`src/rtl/rsa_pkg.sv`:
```
// Shared constants and encodings for the small-operand RSA datapath.
// The reducer depth assumes operands below N, so RED_STEPS = W + 1.
package rsa_pkg;
    localparam int W         = 6;
    localparam int EW        = 6;
    localparam int RED_STEPS = 7;

    typedef enum logic [1:0] {IDLE, MUL, RED, DONE} state_e;
    typedef enum logic [1:0] {INIT, SQR, MULT} op_e;
endpackage

```
`src/rtl/mod_reduce.sv`:
```
// Restoring shift-subtract reducer: walks k = RED_STEPS-1 .. 0, subtracting N<<k when it fits.
// rem shows the remainder after the current step, so the caller can write back on the last step.
module mod_reduce
    import rsa_pkg::*;
#(
    parameter int W = rsa_pkg::W
) (
    input  logic           clk,
    input  logic           rst,
    input  logic           load,
    input  logic [2*W-1:0] p_in,
    input  logic [W-1:0]   n_in,
    input  logic           step,
    output logic           last,
    output logic [W-1:0]   rem
);
    localparam int KW = $clog2(RED_STEPS);

    logic [2*W-1:0] p_q, p_d;
    logic [W-1:0]   n_q, n_d;
    logic [KW-1:0]  k_q, k_d;
    logic [2*W:0]   n_sh, p_sub;

    always_comb begin
        n_sh  = {{(W+1){1'b0}}, n_q} << k_q;
        // Borrow out of the extra top bit means N<<k does not fit.
        p_sub = {1'b0, p_q} - n_sh;
        p_d   = p_q;
        n_d   = n_q;
        k_d   = k_q;
        if (load) begin
            p_d = p_in;
            n_d = n_in;
            k_d = KW'(RED_STEPS - 1);
        end else if (step) begin
            if (!p_sub[2*W]) p_d = p_sub[2*W-1:0];
            k_d = k_q - 1'b1;
        end
    end

    assign last = (k_q == '0);
    assign rem  = p_d[W-1:0];

    always_ff @(posedge clk) begin
        if (rst) begin
            p_q <= '0;
            n_q <= '0;
            k_q <= '0;
        end else begin
            p_q <= p_d;
            n_q <= n_d;
            k_q <= k_d;
        end
    end
endmodule

```
`src/rtl/modexp_ctrl.sv`:
```
// Left-to-right square-and-multiply controller time-sharing one external W x W multiplier.
// Each op is one MUL cycle followed by RED_STEPS reduction cycles.
module modexp_ctrl
    import rsa_pkg::*;
#(
    parameter int W  = rsa_pkg::W,
    parameter int EW = rsa_pkg::EW
) (
    input  logic           clk,
    input  logic           rst,
    input  logic           start,
    input  logic [W-1:0]   base,
    input  logic [EW-1:0]  exp,
    input  logic [W-1:0]   modulus,
    output logic           busy,
    output logic           done,
    output logic           err,
    output logic [W-1:0]   result,
    output logic [W-1:0]   mul_a,
    output logic [W-1:0]   mul_b,
    input  logic [2*W-1:0] mul_p
);
    localparam int BW = (EW > 1) ? $clog2(EW) : 1;

    state_e        state_q, state_d;
    op_e           op_q, op_d;
    logic [BW-1:0] bit_q, bit_d;
    logic [EW-1:0] exp_q, exp_d;
    logic [W-1:0]  n_q, n_d, r_q, r_d, m_q, m_d, result_q, result_d;
    logic [W-1:0]  mul_a_q, mul_a_d, mul_b_q, mul_b_d;
    logic          busy_q, busy_d, done_q, done_d, err_q, err_d;
    logic          red_last, fin;
    logic [W-1:0]  red_rem;

    mod_reduce #(.W(W)) u_red (
        .clk  (clk),
        .rst  (rst),
        .load (state_q == MUL),
        .p_in (mul_p),
        .n_in (n_q),
        .step (state_q == RED),
        .last (red_last),
        .rem  (red_rem)
    );

    always_comb begin
        state_d  = state_q;
        op_d     = op_q;
        bit_d    = bit_q;
        exp_d    = exp_q;
        n_d      = n_q;
        r_d      = r_q;
        m_d      = m_q;
        result_d = result_q;
        err_d    = err_q;
        busy_d   = 1'b0;
        done_d   = 1'b0;
        mul_a_d  = '0;
        mul_b_d  = '0;
        fin      = 1'b0;
        case (state_q)
            IDLE: if (start) begin
                exp_d = exp;
                n_d   = modulus;
                r_d   = W'(1);
                err_d = (modulus == '0);
                if (modulus == '0) begin
                    state_d  = DONE;
                    result_d = '0;
                    done_d   = 1'b1;
                end else begin
                    state_d = MUL;
                    op_d    = INIT;
                    bit_d   = BW'(EW - 1);
                    busy_d  = 1'b1;
                    mul_a_d = base;
                    mul_b_d = W'(1);
                end
            end
            MUL: begin
                state_d = RED;
                busy_d  = 1'b1;
            end
            RED: begin
                busy_d = 1'b1;
                if (red_last) begin
                    case (op_q)
                        INIT: begin
                            m_d  = red_rem;
                            op_d = SQR;
                        end
                        SQR: begin
                            r_d = red_rem;
                            if (exp_q[bit_q]) op_d = MULT;
                            else if (bit_q == '0) fin = 1'b1;
                            else bit_d = bit_q - 1'b1;
                        end
                        default: begin
                            r_d = red_rem;
                            if (bit_q == '0) fin = 1'b1;
                            else begin
                                op_d  = SQR;
                                bit_d = bit_q - 1'b1;
                            end
                        end
                    endcase
                    if (fin) begin
                        state_d  = DONE;
                        busy_d   = 1'b0;
                        done_d   = 1'b1;
                        result_d = r_d;
                    end else begin
                        // Operands come from the value being written back this edge.
                        state_d = MUL;
                        mul_a_d = r_d;
                        mul_b_d = (op_d == MULT) ? m_d : r_d;
                    end
                end
            end
            default: state_d = IDLE;
        endcase
    end

    always_ff @(posedge clk) begin
        if (rst) begin
            state_q  <= IDLE;
            op_q     <= INIT;
            bit_q    <= '0;
            exp_q    <= '0;
            n_q      <= '0;
            r_q      <= '0;
            m_q      <= '0;
            result_q <= '0;
            err_q    <= 1'b0;
            busy_q   <= 1'b0;
            done_q   <= 1'b0;
            mul_a_q  <= '0;
            mul_b_q  <= '0;
        end else begin
            state_q  <= state_d;
            op_q     <= op_d;
            bit_q    <= bit_d;
            exp_q    <= exp_d;
            n_q      <= n_d;
            r_q      <= r_d;
            m_q      <= m_d;
            result_q <= result_d;
            err_q    <= err_d;
            busy_q   <= busy_d;
            done_q   <= done_d;
            mul_a_q  <= mul_a_d;
            mul_b_q  <= mul_b_d;
        end
    end

    assign busy   = busy_q;
    assign done   = done_q;
    assign err    = err_q;
    assign result = result_q;
    assign mul_a  = mul_a_q;
    assign mul_b  = mul_b_q;
endmodule

```
`config.mk`:
```
export PLATFORM = asap7
export DESIGN_NAME = modexp_ctrl
export DESIGN_NICKNAME = d
export VERILOG_FILES = /design/src/rtl/rsa_pkg.sv /design/src/rtl/mod_reduce.sv /design/src/rtl/modexp_ctrl.sv
export SDC_FILE = /design/constraint.sdc
export NUM_CORES = 1
export LEC_CHECK = 0
export BUFFER_PORTS_ARGS = -buffer_cell BUFx2_ASAP7_75t_R
export CAP_MARGIN = 20
export CORE_UTILIZATION = 45
export CORNER = TC
export CTS_CLUSTER_SIZE = 28
export DETAILED_ROUTE_END_ITERATION = 8
export PLACE_DENSITY = 0.77
export SLEW_MARGIN = 20
export SYNTH_ARGS = -nofsm -noshare
export SYNTH_HDL_FRONTEND = slang
export SYNTH_SLANG_ARGS = --single-unit
```
`constraint.sdc`:
```
# times in ps, capacitances in fF
create_clock -name clk -period 1097 [get_ports clk]
set_input_delay 0 -clock clk [delete_from_list [all_inputs] [get_ports clk]]
set_output_delay 0 -clock clk [all_outputs]
set_load 5 [all_outputs]
```
`asap7_excerpts/config.mk`:
```
# From asap7/config.mk (excerpt)
# The design's config.mk overrides what is set with ?=.
export DONT_USE_CELLS          = *x1p*_ASAP7* *xp*_ASAP7*
export DONT_USE_CELLS          += SDF* ICG*
export MIN_ROUTING_LAYER       ?= M2
export MIN_CLK_ROUTING_LAYER   ?= M4
export MAX_ROUTING_LAYER       ?= M7
```
`asap7_excerpts/tech.lef`:
```
# From asap7/lef/asap7_tech_1x_201209.lef (excerpt)
LAYER M1
  TYPE ROUTING ;
  DIRECTION VERTICAL ;
  PITCH 0.036 ;
  WIDTH 0.018 ;
END M1
LAYER M2
  TYPE ROUTING ;
  DIRECTION HORIZONTAL ;
  WIDTH 0.018 ;
  PITCH 0.045 0.036 ;
END M2
LAYER M3
  TYPE ROUTING ;
  DIRECTION VERTICAL ;
  PITCH 0.036 ;
  WIDTH 0.018 ;
END M3
LAYER M4
  TYPE ROUTING ;
  DIRECTION HORIZONTAL ;
  PITCH 0.048 ;
  WIDTH 0.024 ;
END M4
LAYER M5
  TYPE ROUTING ;
  DIRECTION VERTICAL ;
  PITCH 0.048 ;
  WIDTH 0.024 ;
END M5
LAYER M6
  TYPE ROUTING ;
  DIRECTION HORIZONTAL ;
  PITCH 0.064 ;
  WIDTH 0.032 ;
END M6
LAYER M7
  TYPE ROUTING ;
  DIRECTION VERTICAL ;
  PITCH 0.064 ;
  WIDTH 0.032 ;
  TYPE ROUTING ;
  DIRECTION VERTICAL ;
END M7
# From asap7/lef/asap7sc7p5t_28_R_1x_220121a.lef (excerpt)
SITE asap7sc7p5t
  CLASS CORE ;
  SIZE 0.054 BY 0.270 ;
END asap7sc7p5t
```
`asap7_excerpts/setRC.tcl`:
```
# From asap7/setRC.tcl (excerpt)
# kohm/um and fF/um, for estimates until the routed wires are extracted.
set_layer_rc -layer M2 -resistance 4.62311E-02 -capacitance 1.84542E-01
set_layer_rc -layer M3 -resistance 3.63251E-02 -capacitance 1.53955E-01
set_layer_rc -layer M4 -resistance 2.03083E-02 -capacitance 1.89434E-01
set_layer_rc -layer M5 -resistance 1.93005E-02 -capacitance 1.71593E-01
set_layer_rc -layer M6 -resistance 1.18619E-02 -capacitance 1.76146E-01
set_layer_rc -layer M7 -resistance 1.25311E-02 -capacitance 1.47030E-01
set_wire_rc -signal -resistance 3.23151E-02 -capacitance 1.73323E-01
set_wire_rc -clock -resistance 5.13971E-02 -capacitance 1.44549E-01
```
`asap7_excerpts/cells.lib`:
```
/* Excerpt of the cell library that the flow read, with its values unchanged. Cells: for some kinds
   of gate, the type with the most total area after synthesis of the first run. It also covers part
   of the worst setup path after layout of the first run. Some of that path's arcs have their delay
   table, with only the index points near the path's slews and loads. Of an arc's conditions, only
   those that set its delay on the path are kept. All files have the units and conditions of the
   first. Everything else is left out. */
/* asap7/lib/NLDM/asap7sc7p5t_AO_RVT_TT_nldm_211120.lib.gz */
library (asap7sc7p5t_AO_RVT_TT_nldm_211120) {
  delay_model : table_lookup;
  capacitive_load_unit (1,ff);
  leakage_power_unit : "1pW";
  time_unit : "1ps";
  voltage_unit : "1V";
  nom_temperature : 25;
  nom_voltage : 0.7;
  operating_conditions (PVT_0P7V_25C) {
    process : 1;
    temperature : 25;
    voltage : 0.7;
  }
  lu_table_template (delay_template_7x7_x1) {
    variable_1 : input_net_transition;
    variable_2 : total_output_net_capacitance;
  }
  cell (AO32x1_ASAP7_75t_R) {
    area : 0.11664;
    pin (Y) {
      direction : output;
      function : "(A1 * A2 * A3) + (B1 * B2)";
      max_capacitance : 46.08;
      timing () {
        related_pin : "A2";
        timing_sense : positive_unate;
        timing_type : combinational;
        when : "(A1 * A3 * B1 * !B2)";
        cell_fall (delay_template_7x7_x1) {
          index_1 ("20, 40");
          index_2 ("0.72, 1.44");
          values ( \
            "31.847, 35.2684", \
            "36.9044, 40.3343" \
          );
        }
      }
    }
    pin (A1) {
      direction : input;
      capacitance : 0.502399;
    }
    pin (A2) {
      direction : input;
      capacitance : 0.416872;
    }
    pin (A3) {
      direction : input;
      capacitance : 0.465327;
    }
    pin (B1) {
      direction : input;
      capacitance : 0.443051;
    }
    pin (B2) {
      direction : input;
      capacitance : 0.401133;
    }
  }
}
/* asap7/lib/NLDM/asap7sc7p5t_INVBUF_RVT_TT_nldm_220122.lib.gz */
library (asap7sc7p5t_INVBUF_RVT_TT_nldm_211120) {
  lu_table_template (delay_template_7x7_x1) {
    variable_1 : input_net_transition;
    variable_2 : total_output_net_capacitance;
  }
  cell (BUFx2_ASAP7_75t_R) {
    area : 0.0729;
    pin (Y) {
      direction : output;
      function : "A";
      max_capacitance : 92.16;
      timing () {
        related_pin : "A";
        timing_sense : positive_unate;
        timing_type : combinational;
        cell_rise (delay_template_7x7_x1) {
          index_1 ("10, 20, 40");
          index_2 ("1.44, 2.88");
          values ( \
            "18.9382, 22.2233", \
            "22.2077, 25.515", \
            "27.6291, 31.04" \
          );
        }
      }
    }
    pin (A) {
      direction : input;
      capacitance : 0.534279;
    }
  }
  cell (INVx1_ASAP7_75t_R) {
    area : 0.04374;
    pin (Y) {
      direction : output;
      function : "!A";
      max_capacitance : 46.08;
      timing () {
        related_pin : "A";
        timing_sense : negative_unate;
        timing_type : combinational;
        cell_fall (delay_template_7x7_x1) {
          index_1 ("80, 160, 320");
          index_2 ("5.76, 11.52, 23.04");
          values ( \
            "47.1425, 68.0362, 105.158", \
            "63.7283, 92.1292, 134.491", \
            "85.3283, 124.678, 182.428" \
          );
        }
      }
    }
    pin (A) {
      direction : input;
      capacitance : 0.619928;
    }
  }
}
/* asap7/lib/NLDM/asap7sc7p5t_OA_RVT_TT_nldm_211120.lib.gz */
library (asap7sc7p5t_OA_RVT_TT_nldm_211120) {
  lu_table_template (delay_template_7x7_x1) {
    variable_1 : input_net_transition;
    variable_2 : total_output_net_capacitance;
  }
  cell (OA211x2_ASAP7_75t_R) {
    area : 0.11664;
    leakage_power () {
      value : 158.446;
    }
    pin (Y) {
      direction : output;
      function : "(A1 * B * C) + (A2 * B * C)";
      max_capacitance : 92.16;
    }
    pin (A1) {
      direction : input;
      capacitance : 0.488092;
    }
    pin (A2) {
      direction : input;
      capacitance : 0.516908;
    }
    pin (B) {
      direction : input;
      capacitance : 0.393812;
    }
    pin (C) {
      direction : input;
      capacitance : 0.404454;
    }
  }
  cell (OAI21x1_ASAP7_75t_R) {
    area : 0.11664;
    pin (Y) {
      direction : output;
      function : "(!A1 * !A2) + (!B)";
      max_capacitance : 46.08;
      timing () {
        related_pin : "A2";
        timing_sense : negative_unate;
        timing_type : combinational;
        cell_rise (delay_template_7x7_x1) {
          index_1 ("20, 40");
          index_2 ("0.72, 1.44");
          values ( \
            "14.1583, 17.2087", \
            "17.7709, 21.4119" \
          );
        }
      }
    }
    pin (A1) {
      direction : input;
      capacitance : 1.1124;
    }
    pin (A2) {
      direction : input;
      capacitance : 0.952497;
    }
    pin (B) {
      direction : input;
      capacitance : 1.25069;
    }
  }
}
/* asap7/lib/NLDM/asap7sc7p5t_SEQ_RVT_TT_nldm_220123.lib */
library (asap7sc7p5t_SEQ_RVT_TT_nldm_220123) {
  lu_table_template (delay_template_7x7) {
    variable_1 : input_net_transition;
    variable_2 : total_output_net_capacitance;
  }
  cell (DFFHQNx1_ASAP7_75t_R) {
    area : 0.2916;
    leakage_power () {
      value : 229.737;
    }
    pin (QN) {
      direction : output;
      function : "IQN";
      max_capacitance : 46.08;
      timing () {
        related_pin : "CLK";
        timing_sense : non_unate;
        timing_type : rising_edge;
        cell_rise (delay_template_7x7) {
          index_1 ("20, 40, 80");
          index_2 ("11.52, 23.04");
          values ( \
            "101.628, 147.28", \
            "107.046, 152.682", \
            "114.478, 160.117" \
          );
        }
      }
    }
    pin (CLK) {
      direction : input;
      capacitance : 0.474736;
    }
    pin (D) {
      direction : input;
      capacitance : 0.558822;
    }
    ff (IQN,IQNN) {
      clocked_on : "CLK";
      next_state : "!D";
    }
  }
}
/* asap7/lib/NLDM/asap7sc7p5t_SIMPLE_RVT_TT_nldm_211120.lib.gz */
library (asap7sc7p5t_SIMPLE_RVT_TT_nldm_211120) {
  lu_table_template (delay_template_7x7_x1) {
    variable_1 : input_net_transition;
    variable_2 : total_output_net_capacitance;
  }
  cell (NAND2x1_ASAP7_75t_R) {
    area : 0.08748;
    leakage_power () {
      value : 91.2355;
    }
    pin (Y) {
      direction : output;
      function : "(!A) + (!B)";
      max_capacitance : 46.08;
    }
    pin (A) {
      direction : input;
      capacitance : 0.990183;
    }
    pin (B) {
      direction : input;
      capacitance : 0.990331;
    }
  }
  cell (NOR2x1_ASAP7_75t_R) {
    area : 0.08748;
    pin (Y) {
      direction : output;
      function : "(!A * !B)";
      max_capacitance : 46.08;
      timing () {
        related_pin : "B";
        timing_sense : negative_unate;
        timing_type : combinational;
        cell_fall (delay_template_7x7_x1) {
          index_1 ("40, 80");
          index_2 ("5.76, 11.52");
          values ( \
            "36.3938, 55.0684", \
            "48.7026, 69.7167" \
          );
        }
      }
    }
    pin (A) {
      direction : input;
      capacitance : 1.00136;
    }
    pin (B) {
      direction : input;
      capacitance : 1.01718;
    }
  }
  cell (XOR2x2_ASAP7_75t_R) {
    area : 0.16038;
    pin (Y) {
      direction : output;
      function : "(A * !B) + (!A * B)";
      max_capacitance : 92.16;
      timing () {
        related_pin : "A";
        timing_sense : negative_unate;
        timing_type : combinational;
        when : "B";
        cell_rise (delay_template_7x7_x1) {
          index_1 ("10, 20, 40");
          index_2 ("5.76, 11.52");
          values ( \
            "44.1245, 56.008", \
            "47.3287, 59.2474", \
            "52.5525, 64.4496" \
          );
        }
      }
    }
    pin (A) {
      direction : input;
      capacitance : 0.920837;
    }
    pin (B) {
      direction : input;
      capacitance : 0.972031;
    }
  }
}
```
# Cells and area after synthesis of the first run, for the excerpt's cell types

Cells by type:

| library cell                  | count | area (sq um) |
|---|---|---|
| DFFHQNx1                      | 73    | 21.287 |
| OA211x2                       | 34    | 3.966 |
| NAND2x1                       | 42    | 3.674 |
| INVx1                         | 71    | 3.106 |
| OAI21x1                       | 20    | 2.333 |
| BUFx2                         | 30    | 2.187 |
| NOR2x1                        | 22    | 1.925 |
| AO32x1                        | 7     | 0.816 |
| XOR2x2                        | 4     | 0.642 |
| types not in the excerpt (35) | 286   | 32.193 |
| total                         | 589   | 72.127 |

# Worst setup path after layout of the first run, arc by arc

Loads are pin plus wire capacitance. Wire resistance can move a delay away from a plain table lookup.

Path kind: register to register
Clock arrival at the launching flip-flop: 64.2 ps

Arcs:

| library cell | pins      | edge in and out | wire delay to the input (ps) | input slew (ps) | load (fF) | cell delay (ps) |
|---|---|---|---|---|---|---|
| DFFHQNx1     | CLK to QN | rise to rise    | 0.0                          | 23.2            | 19.39     | 131.6 |
| INVx1        | A to Y    | rise to fall    | 2.3                          | 186.5           | 7.60      | 76.4 |
| AO211x2      | C to Y    | fall to fall    | 1.1                          | 95.5            | 3.66      | 45.7 |
| AO21x2       | A1 to Y   | fall to fall    | 0.4                          | 20.6            | 5.56      | 37.5 |
| AO32x1       | A2 to Y   | fall to fall    | 0.6                          | 27.3            | 1.29      | 36.3 |
| AO221x1      | B1 to Y   | fall to fall    | 0.2                          | 15.7            | 0.43      | 28.2 |
| OA211x2      | B to Y    | fall to fall    | 0.0                          | 10.0            | 2.30      | 39.2 |
| AO21x1       | A1 to Y   | fall to fall    | 0.2                          | 18.6            | 1.10      | 25.5 |
| XOR2x2       | A to Y    | fall to rise    | 0.1                          | 12.4            | 8.01      | 49.1 |
| NOR2x1       | B to Y    | rise to fall    | 0.9                          | 42.1            | 6.67      | 39.4 |
| AO21x1       | A2 to Y   | fall to fall    | 0.3                          | 85.5            | 3.88      | 47.6 |
| OAI21x1      | A2 to Y   | fall to rise    | 0.7                          | 33.1            | 1.37      | 19.6 |
| AO32x1       | A1 to Y   | rise to rise    | 0.1                          | 35.1            | 0.61      | 30.0 |
| BUFx2        | A to Y    | rise to rise    | 0.0                          | 15.0            | 0.83      | 19.2 |

Arrival time: 696.8 ps
Data required time: 1,151.4 ps
Setup slack: 454.6 ps

==> out/metrics.yaml, run 1 <==
clock_tree:
  clk_transition_reported_paths_ps: 25
  postCtsSetupRepairBufs: 0
  clk_path_buf_depth: 2
  cts_tree: "built"
  count_of_cells_resized_by_post_cts_repair: 0
  cts_inserted_buffers: 9
  worst_skew_pair.late_latency_ps: 65
  cts_root_buffer: "BUFx4_ASAP7_75t_R"
  cts_max_level: 3
  sink_count_of_the_clock_tree: 73
  holdBufCountCts: 87
detailed_routing:
  via_count: 5880
  antenna_violation_net_count_after_detailed_routing: 0
  routed_length_per_instance_um: 1.93
  dr.first_iter.drc_count: 158
  dr_drc_count: 0
  drt-pass1-iter-count: 4
  wirelength_um: 1550
  viasPerCell: 7.35
synthesis:
  syn-mean-instance-area_um2: 0.122
  postSynthNetCount: 623
  synth-seq-cells: 73
  synth.yosys.warnings: 1
  yosys.cell_types.count: 44
  syn_area_um2: 72.1
  synth_seq_area_share_pct: 29.5
  synth_cells: 589
critical_path:
  worst_path_largest_cell_delay_ps: 132
  critical_path.cell_chain: "INVx1 -> AO211x2 -> AO21x2 -> AO32x1 -> AO221x1 -> OA211x2 -> AO21x1 -> XOR2x2 -> NOR2x1 -> AO21x1 -> OAI21x1 -> AO32x1 -> BUFx2"
  crit_arrival_ps: 697
  endpoint_kind: "flip-flop"
  cpMaxStageDelayCell: "DFFHQNx1_ASAP7_75t_R"
  start_kind: "flip-flop"
  cpLargestDelayFamily: "compound AO/OA/AOI/OAI gates"
  criticalPathCategory: "flip-flop to flip-flop"
  worst-path-max-fanout: 21
  required_ps: 1151
  critical_path_buf_inv_count: 2
sta:
  fin_setup_tns_ps: 0
  setup_repair_after_global_routing_missed_its_margin: "false"
  timing.final.max_slew_violations: 0
  layout_min_cycle_time_ps: 642
  maxSlewHeadroom_pct: 28.8
  final-setup-viol-count: 0
  hold_violations: 0
  fmax_mhz: 1560
  fin_crit_sh_pct: 58.6
  finClkSkew_ps: 4.05
  worst_pin_slew_ps: 228
die:
  die_height_um: 14.7
  num_rows: 46
  die-width_um: 14.7
  floorplan.initialDensity_pct: 46.2
  top_level_ports: 54
  die_area_um2: 215
  core_um2: 156
hold_path:
  holdCritPathClass: "primary input to flip-flop"
layout:
  diodes: 0
  fin_nets: 737
  final_area_um2: 84.3
  utilization_pct: 54.0
  area.growth.synth_to_final_pct: 16.9
  post_route_cells_drive_above_1_share_pct: 42.8
global_route:
  largest_net_degree_at_the_start_of_global_routing: 37
  vias_in_the_first_global_route: 5463
  globalRoute.totalOverflow: 0
  wire_length_of_the_first_global_routing_pass_um: 2510
  grt_use_total_pct: 9.01
placement:
  detailed_place.area_um2: 75.6
  finalWeightedCongestion: 0.579
  numPortBuffers: 53
  dp_hpwl_um: 1070
run_status:
  status: "finished clean"
power:
  vdd_ir_drop_max_mv: 0.920
  power_leakage_nw: 75.3
  power_density_over_the_cells_nw_per_um2: 3710
flow_run:
  max-cap-violations: 0
-- cell usage in the layout, fill, tap and decap left out, drive strengths merged, types with 2 or more instances in the layout --
cell,instances
AND2,31
AND3,29
AND4,4
AO21,43
AO211,10
AO22,3
AO221,4
AO32,7
AO33,2
AOI21,22
AOI211,5
AOI22,6
BUF,154
DFFHQN,73
INV,75
MAJ,4
NAND2,42
NAND3,2
NOR2,22
OA21,21
OA211,34
OA222,2
OAI21,20
OAI22,7
OR2,14
OR3,29
OR4,13
XNOR2,16
XOR2,4
-- per-layer routing --
metal  up-vias  wire, um  part of all wire (%)  track usage, %
M7           -         0                     0               0
M6           0         2                  0.13               0
M5           3        46                   3.0            2.83
M4          54       151                   9.8            2.29
M3         391       761                    49            18.4
M2        3145       585                    38            20.2
M1        2287         -                     -               -
-- cells by family (layout without fill, tap and decap cells) --
logic type | Yosys count | count (layout) | share of synthesized area, %
AO/OA/AOI/OAI | 192 | 192 | 32.5
AND/OR/NAND/NOR | 188 | 188 | 23.7
buffers and inverters | 111 | 230 | 8.79
flip-flops | 73 | 73 | 29.5
XOR/XNOR | 20 | 20 | 4.49
adder cells (fa/ha/maj) | 5 | 5 | 1.01
-- tightest hold or removal path, delay by kind of cell --
family | cells | cell delay [ps]
buf+inv | 4 | 56
compound gates | 2 | 27
-- worst paths after layout --
check	from	end	slack, ps	cells after the start
worst max-delay path	u_red.k_q[1]	mul_a[1]	455	13
worst min-delay path	mul_p[9]	u_red.p_q[9]	2	6
worst max register to register	u_red.k_q[1]	mul_a[1]	455	13
worst min register to register	result[2]	result[2]	53	1
-- stage by stage --
stage	total power [W]	hold WS, ps	setup WS [ps]	std cells
2_1_floorplan	0.000235	6.96	561	589
3_3_place_gp	0.000241	24.2	487	696
3_5_place_dp	0.000242	24.8	473	696
4_1_cts	0.000312	0.922	462	799
5_1_grt	0.000323	0.740	435	800
6_report	0.000313	2.35	455	800
-- sequential cells by signal, indices dropped and copies added (netlist names), 6 cells and up --
name,flops
u_red.n_q,6
exp_q,6
u_red.p_q,12
mul_a,6
result,6
mul_b,6
m_q,6
n_q,6
r_q,6
-- cell type report --
type | instances | area, um^2
Clock inverter | 3 | 0.510
Multi-Input combinational cell | 405 | 44.5
Tap cell | 92 | 2.68
Timing Repair Buffer | 141 | 10.3
Fill cell | 769 | 72.0
Inverter | 73 | 3.22
Sequential cell | 73 | 21.3
Clock buffer | 13 | 1.84
-- where the power goes --
part / switching [W] / internal [W] / leakage (nW)
logic: 0.0000712 / 0.0000736 / 56.2
clock network: 0.0000312 / 0.0000340 / 2.85
registers: 0.0000119 / 0.0000912 / 16.3
total: 0.000114 / 0.000199 / 75.3
-- cells in the mapped netlist --
master	number	area share, %
NOR3x1_ASAP7_75t_R	1	0.22
XNOR2x2_ASAP7_75t_R	14	3.1
INVx2_ASAP7_75t_R	2	0.16
AND2x2_ASAP7_75t_R	29	3.5
OR3x1_ASAP7_75t_R	29	3.5
OA21x2_ASAP7_75t_R	21	3.0
AOI22x1_ASAP7_75t_R	6	1.2
AO33x2_ASAP7_75t_R	2	0.40
AO22x1_ASAP7_75t_R	3	0.55
AO211x2_ASAP7_75t_R	10	3.2
AO21x2_ASAP7_75t_R	3	0.42
DFFHQNx1_ASAP7_75t_R	73	30
OA211x2_ASAP7_75t_R	34	5.5
OAI21x1_ASAP7_75t_R	20	3.2
OA33x2_ASAP7_75t_R	1	0.20
AND2x4_ASAP7_75t_R	2	0.40
OA222x2_ASAP7_75t_R	2	0.49
AND4x1_ASAP7_75t_R	4	0.57
MAJx2_ASAP7_75t_R	4	0.73
XOR2x2_ASAP7_75t_R	4	0.89
AND3x1_ASAP7_75t_R	29	3.5
AOI221x1_ASAP7_75t_R	1	0.28
OR2x2_ASAP7_75t_R	14	1.7
AOI211x1_ASAP7_75t_R	5	1.2
AOI21x1_ASAP7_75t_R	22	3.6
AO31x2_ASAP7_75t_R	1	0.32
OR5x1_ASAP7_75t_R	1	0.16
NAND3x1_ASAP7_75t_R	2	0.44
AO222x2_ASAP7_75t_R	1	0.24
NAND2x1_ASAP7_75t_R	42	5.1
BUFx6f_ASAP7_75t_R	4	0.81
OA22x2_ASAP7_75t_R	1	0.20
AO32x1_ASAP7_75t_R	7	1.1
BUFx3_ASAP7_75t_R	4	0.49
XNOR2x1_ASAP7_75t_R	2	0.49
OR4x1_ASAP7_75t_R	13	1.8
AO221x1_ASAP7_75t_R	4	0.81
FAx1_ASAP7_75t_R	1	0.28
BUFx2_ASAP7_75t_R	30	3.0
AO21x1_ASAP7_75t_R	40	4.9
INVx1_ASAP7_75t_R	71	4.3
OAI22x1_ASAP7_75t_R	7	1.4
NOR2x1_ASAP7_75t_R	22	2.7
OA31x2_ASAP7_75t_R	1	0.30
No activity file was read; power rests on OpenSTA's default activity.
==> run 2, diff against run 1 <==
ABC_AREA = 1   (was not set)
clock period = 670 ps   (was 1097 ps; I/O delays follow)
==> run 2 against run 1 <==
  * Critical path depth grew 6
  * Non-clock buffer count shrank 6
  * Register-to-register slack lost 360 ps
  * Count of clock-buffer cells in the layout grew 1
  * Worst setup slack lost 360 ps
  * Design area shrank 2.0%
  * Cell count grew 2.0%
  * Largest power group unchanged
==> out/metrics.yaml, run 2 <==
run_status:
  status: "finished clean"
clock_tree:
  cts_inserted_buffers: 9
  cts_root_buffer: "BUFx4_ASAP7_75t_R"
  sink_count_of_the_clock_tree: 73
  cts_tree: "built"
  cts_max_level: 3
  worst_skew_pair.late_latency_ps: 65
  count_of_cells_resized_by_post_cts_repair: 0
  clk_transition_reported_paths_ps: 25
  clk_path_buf_depth: 2
power:
  power_leakage_nw: 73.5
  power_density_over_the_cells_nw_per_um2: 9730
  switching_share_pct: 45.4
  combPwrFrac_pct: 60.3
  vdd_ir_drop_max_mv: 2.15
  clockPowerShare_pct: 12.6
  intPower_w: 0.000439
  switching_power_w: 0.000365
  sequential_power_share_pct: 27.1
sta:
  finClkSkew_ps: 4.40
  setup_repair_after_global_routing_missed_its_margin: "false"
  layout_min_cycle_time_ps: 573
  maxSlewHeadroom_pct: 52.4
  fin_setup_tns_ps: 0
  fin_crit_sh_pct: 85.6
  worst_pin_slew_ps: 152
  final-setup-viol-count: 0
  fmax_mhz: 1740
  timing.final.max_slew_violations: 0
  hold_violations: 0
  setup_ws_ps: 96.6
global_route:
  wire_length_of_the_first_global_routing_pass_um: 2370
  vias_in_the_first_global_route: 5187
  globalRoute.totalOverflow: 0
  grt_use_total_pct: 8.55
  largest_net_degree_at_the_start_of_global_routing: 35
detailed_routing:
  routed_length_per_instance_um: 1.74
  wirelength_um: 1420
  dr_drc_count: 0
  viasPerCell: 6.66
  drt-pass1-iter-count: 3
  antenna_violation_net_count_after_detailed_routing: 0
  via_count: 5437
  dr.first_iter.drc_count: 103
die:
  top_level_ports: 54
  die-width_um: 14.5
  core_um2: 151
  die_height_um: 14.5
  die_area_um2: 210
  floorplan.initialDensity_pct: 46.5
  num_rows: 45
hold_path:
  worst_min_delay_path_startpoint: "mul_p[7]"
  holdCritPathClass: "primary input to flip-flop"
layout:
  fin_nets: 755
  diodes: 0
  utilization_pct: 54.7
  most_frequent_cells_in_the_layout: "BUFx2_ASAP7_75t_R (133), INVx1_ASAP7_75t_R (89), DFFHQNx1_ASAP7_75t_R (73)"
  post_route_cells_drive_above_1_share_pct: 36.1
  most_common_library_cell_in_the_layout_ignoring_fill_and_taps: "BUFx2_ASAP7_75t_R"
  regArea_um2: 21.3
  flip_flop_count_of_the_largest_register_after_layout: 12
  area.growth.synth_to_final_pct: 17.7
  max_flop_register: "u_red.p_q"
  fillers: 793
  multiInputGateArea_um2: 42.4
critical_path:
  worst_path_largest_cell_delay_ps: 114
  r2r_slack_ps: 97
  critical_register_to_register_path_startpoint: "u_red.k_q[1]"
  timing.critical_path.to: "mul_a[3]"
  worst-path-max-fanout: 13
  endpoint_kind: "flip-flop"
  cpMaxStageDelayCell: "DFFHQNx1_ASAP7_75t_R"
  criticalPathCategory: "flip-flop to flip-flop"
  critical_path_buf_inv_count: 4
  start_kind: "flip-flop"
  timing.reg2reg.worst_path_depth: 19
  cpLargestDelayFamily: "compound AO/OA/AOI/OAI gates"
  crit-reg2reg-capture: "mul_a[3]"
  worstSetupPathDepth: 19
  crit_arrival_ps: 636
  timing.critical_path.from: "u_red.k_q[1]"
  required_ps: 733
  critical_path.cell_chain: "INVx2 -> NAND2x1 -> NOR2x1 -> INVx1 -> AOI21x1 -> OAI21x1 -> NOR2x2 -> AOI21x1 -> OAI21x1 -> AOI21x1 -> NAND2x2 -> INVx5 -> OAI21x1 -> OAI21x1 -> NOR2x1 -> NOR2x1 -> NOR2x1 -> AO21x2 -> BUFx2"
synthesis:
  yosys-top-cells-count: "INVx1_ASAP7_75t_R (89), DFFHQNx1_ASAP7_75t_R (73), AOI21x1_ASAP7_75t_R (68)"
  postSynthNetCount: 633
  synthTopCellsByArea: "DFFHQNx1_ASAP7_75t_R (30%), AOI21x1_ASAP7_75t_R (11%), OA21x2_ASAP7_75t_R (7.3%)"
  yosys.cell_types.count: 35
  synth_cells: 599
  synth.yosys.warnings: 1
  flip_flop_cell_with_the_highest_count_after_synthesis: "DFFHQNx1_ASAP7_75t_R"
  syn-mean-instance-area_um2: 0.117
  synth_top_cell_by_area: "DFFHQNx1_ASAP7_75t_R"
  synth-seq-cells: 73
  synth_seq_area_share_pct: 30.3
  synth-async-reset-ratio_pct: 0
  post_synth_top_area_share_pct: 30.3
  synthMostInstantiatedCell: "INVx1_ASAP7_75t_R"
  syn_area_um2: 70.2
flow_run:
  max-cap-violations: 0
placement:
  finalWeightedCongestion: 0.552
  detailedPlace.worstSlack_ps: 125
  numPortBuffers: 53
  dp_hpwl_um: 1060
[run 2: how the worst min path moves through the flow]
stage / endpoint / slack (ps) / cells past startpoint
floorplan: mul_a[5] / 5 / 2
global placement: mul_a[5] / 23 / 3
detailed placement: mul_a[5] / 23 / 3
CTS: state_q[1] / 1 / 3
global route: mul_a[4] / 1 / 5
finish: u_red.p_q[7] / 3 / 5
[run 2: power groups by stage]
stage	registers [W]	logic (W)	clock network [W]
after floorplan	0.000214	0.000437	0
after global placement	0.000223	0.000464	0
after detailed placement	0.000223	0.000469	0
after CTS	0.000217	0.000483	0.000102
after global routing	0.000220	0.000506	0.000106
final	0.000218	0.000485	0.000101
[run 2: worst min-delay path: stages]
cell,delay [ps]
BUFx2_ASAP7_75t_R,15
BUFx2_ASAP7_75t_R,17
AO32x1_ASAP7_75t_R,18
AO21x1_ASAP7_75t_R,17
AND2x2_ASAP7_75t_R,18
[run 2: logic make-up (layout without fill, tap and decap cells)]
kind of cell / after synthesis / in the layout / synth area share (%)
buffers and inverters: 119 / 246 / 9.22
XOR/XNOR: 12 / 12 / 2.74
AND/OR/NAND/NOR: 180 / 180 / 23.9
flip-flops: 73 / 73 / 30.3
adder cells (fa/ha/maj): 3 / 3 / 0.665
AO/OA/AOI/OAI: 212 / 212 / 33.1
[run 2: layout make-up]
class / count / area share, %
inverters: 95 / 5.24
clock buffers: 14 / 2.21
repair buffers: 135 / 12.0
clock inverters: 2 / 0.229
multi-input cells: 407 / 51.4
flip-flops and latches: 73 / 25.8
well taps: 90 / 3.18
[run 2: stage by stage]
stage,total power [W],hold WS [ps],cells,cell area (um^2)
3_3_place_gp,0.000687,22.6,722,74.9
6_report,0.000804,3.00,816,82.6
4_1_cts,0.000802,1.25,816,82.6
2_1_floorplan,0.000651,4.54,599,70.2
5_1_grt,0.000832,1.39,816,82.6
3_5_place_dp,0.000692,23.4,722,74.9
[run 2: routing by layer]
metal  routed length, um  GRT usage [%]
M7                     0              0
M6                     0              0
M5                    41           2.34
M4                   120           2.11
M3                   689           17.0
M2                   565           20.0
[run 2: timing repair]
item	in CTS	in global routing
endpoints found under the setup margin	0	0
hold buffers	78	0
hold endpoints to repair	33	0
setup buffers	0	0
==> run 3, diff against run 2 <==
CELL_PAD_IN_SITES_DETAIL_PLACEMENT = 1   (was not set)
CELL_PAD_IN_SITES_GLOBAL_PLACEMENT = 2   (was not set)
CORE_UTILIZATION = 38   (was 45)
PLACE_DENSITY = 0.93   (was 0.77)
==> run 3 against run 2 <==
  * Design area grew 0.35%
  * Power grew 0.45%
  * Count of clock-buffer cells in the layout stayed put
  * Global-route usage is 0.29 points lower
  * Critical endpoint unchanged
  * Sequential power hardly changed
  * Sequential share of layout area fell by 0.091 points
  * First-iteration DRC count decreased by 45%
  * Routed wire length grew 13%
  * Worst setup slack lost 7.3 ps
  * Combinational power about the same
  * Worst hold slack better by 0.41 ps
==> out/metrics.yaml, run 3 (same netlist as run 2, synthesis figures left out) <==
run_status:
  status: "finished clean"
power:
  switching_power_w: 0.000369
  switching_share_pct: 45.7
  sequential_power_share_pct: 27.0
  clockPowerShare_pct: 12.5
  intPower_w: 0.000439
  combPwrFrac_pct: 60.5
  power_leakage_nw: 73.5
  power_density_over_the_cells_nw_per_um2: 9740
  vdd_ir_drop_max_mv: 1.99
clock_tree:
  cts_root_buffer: "BUFx4_ASAP7_75t_R"
  clk_transition_reported_paths_ps: 25
  count_of_cells_resized_by_post_cts_repair: 0
  cts_inserted_buffers: 9
  postCtsSetupRepairBufs: 0
  cts_max_level: 3
  worst_skew_pair.late_latency_ps: 65
  sink_count_of_the_clock_tree: 73
  cts_tree: "built"
  clk_path_buf_depth: 2
  holdBufCountCts: 78
sta:
  final-setup-viol-count: 0
  fin_setup_tns_ps: 0
  finClkSkew_ps: 4.39
  worst_pin_slew_ps: 154
  timing.final.max_slew_violations: 0
  hold_violations: 0
  fin_crit_sh_pct: 86.7
  maxSlewHeadroom_pct: 51.8
  layout_min_cycle_time_ps: 581
  setup_repair_after_global_routing_missed_its_margin: "false"
  fmax_mhz: 1720
flow_run:
  max-cap-violations: 0
die:
  num_rows: 50
  die_area_um2: 243
  top_level_ports: 54
  die_height_um: 15.6
  core_um2: 183
  floorplan.initialDensity_pct: 38.4
  die-width_um: 15.6
placement:
  dp_cells: 732
  dp_hpwl_um: 1190
  finalWeightedCongestion: 0.570
  numPortBuffers: 53
critical_path:
  cpMaxStageDelayCell: "DFFHQNx1_ASAP7_75t_R"
  critical_path.cell_chain: "NAND2x1 -> NOR2x1 -> AND3x1 -> INVx1 -> FAx1 -> INVx1 -> OAI21x1 -> AOI21x1 -> AOI21x1 -> OAI21x1 -> AOI21x1 -> NAND2x2 -> INVx5 -> OAI21x1 -> OAI21x1 -> NOR2x1 -> NOR2x1 -> NOR2x1 -> AO21x2 -> BUFx2"
  critical_register_to_register_path_startpoint: "u_red.k_q[1]"
  worst-path-max-fanout: 13
  worst_path_largest_cell_delay_ps: 115
  criticalPathCategory: "flip-flop to flip-flop"
  crit-reg2reg-capture: "mul_a[3]"
  cpLargestDelayFamily: "simple AND/OR/NAND/NOR gates"
  timing.reg2reg.worst_path_depth: 20
  r2r_slack_ps: 89
  crit_arrival_ps: 642
  required_ps: 731
  critical_path_buf_inv_count: 4
  worstSetupPathDepth: 20
  timing.critical_path.to: "mul_a[3]"
  start_kind: "flip-flop"
  endpoint_kind: "flip-flop"
  timing.critical_path.from: "u_red.k_q[1]"
layout:
  final_cell_count_no_fill: 826
  diodes: 0
  flip_flop_count_of_the_largest_register_after_layout: 12
  most_common_library_cell_in_the_layout_ignoring_fill_and_taps: "BUFx2_ASAP7_75t_R"
  fillers: 1248
  fin_nets: 755
  multiInputGateArea_um2: 42.4
  most_frequent_cells_in_the_layout: "BUFx2_ASAP7_75t_R (133), INVx1_ASAP7_75t_R (89), DFFHQNx1_ASAP7_75t_R (73)"
  area.growth.synth_to_final_pct: 18.1
  regArea_um2: 21.3
  post_route_cells_drive_above_1_share_pct: 36.1
  max_flop_register: "u_red.p_q"
detailed_routing:
  routed_length_per_instance_um: 1.94
  viasPerCell: 6.50
  wirelength_um: 1600
  dr.first_iter.drc_count: 57
  drt-pass1-iter-count: 4
  via_count: 5371
  antenna_violation_net_count_after_detailed_routing: 0
  dr_drc_count: 0
global_route:
  vias_in_the_first_global_route: 5393
  wire_length_of_the_first_global_routing_pass_um: 2580
  globalRoute.totalOverflow: 0
  grt_use_total_pct: 8.26
  largest_net_degree_at_the_start_of_global_routing: 35
hold_path:
  holdCritPathClass: "primary input to flip-flop"
## run 3: layout make-up
class | instances | share of cell area [%]
clock buffer | 14 | 2.20
clock inverter | 2 | 0.229
inverter | 95 | 5.22
multi-input combinational | 407 | 51.2
sequential | 73 | 25.7
tap | 100 | 3.52
timing repair buffer | 135 | 11.9
## run 3: metal layers
metal  vias to the layer above  share of wire (%)  track usage [%]  routed length (um)
M1                        2208                  -                -                   -
M3                         178                 51             17.4                 808
M7                           -                  0                0                   0
M4                          46                5.7             1.90                  91
M2                        2939                 41             18.3                 653
M5                           0                2.9             2.43                  46
M6                           0                  0                0                   0
## run 3: per-stage QoR
stage                     hold slack (ps)  power [W]  util [%]  setup WS [ps]  area (um^2)
after floorplan                      4.54   0.000651         -            173         70.2
after global placement               22.6   0.000693      41.1            128         75.2
after detailed placement             23.4   0.000699      41.1            112         75.2
after CTS                            1.31   0.000809      45.3           89.1         82.9
after global routing                0.469   0.000839      45.3           58.9         82.9
final                                3.41   0.000808      45.3           89.3         82.9
## run 3: worst min-delay path, stage by stage
cell and delay [ps]:
BUFx2_ASAP7_75t_R 15, BUFx2_ASAP7_75t_R 17, AO32x1_ASAP7_75t_R 18, AO21x1_ASAP7_75t_R 17, AND2x2_ASAP7_75t_R 18
## run 3: power groups by stage
stage	sequential, W	clock [W]	combinational, W
after floorplan	0.000214	0	0.000437
after global placement	0.000223	0	0.000469
after detailed placement	0.000224	0	0.000475
after global routing	0.000220	0.000106	0.000512
after CTS	0.000218	0.000102	0.000489
final	0.000218	0.000101	0.000488
## run 3: worst min path at each step
| stage | cells past startpoint | endpoint | slack [ps] | startpoint |
|---|---|---|---|---|
| after floorplan | 2 | mul_a[5] | 5 | base[5] |
| after CTS | 3 | u_red.k_q[2] | 1 | rst |
| after global routing | 5 | mul_a[4] | 0.5 | base[4] |
| after detailed placement | 3 | mul_a[5] | 23 | base[5] |
| final | 5 | u_red.p_q[7] | 3 | mul_p[7] |
| after global placement | 3 | mul_a[5] | 23 | base[5] |
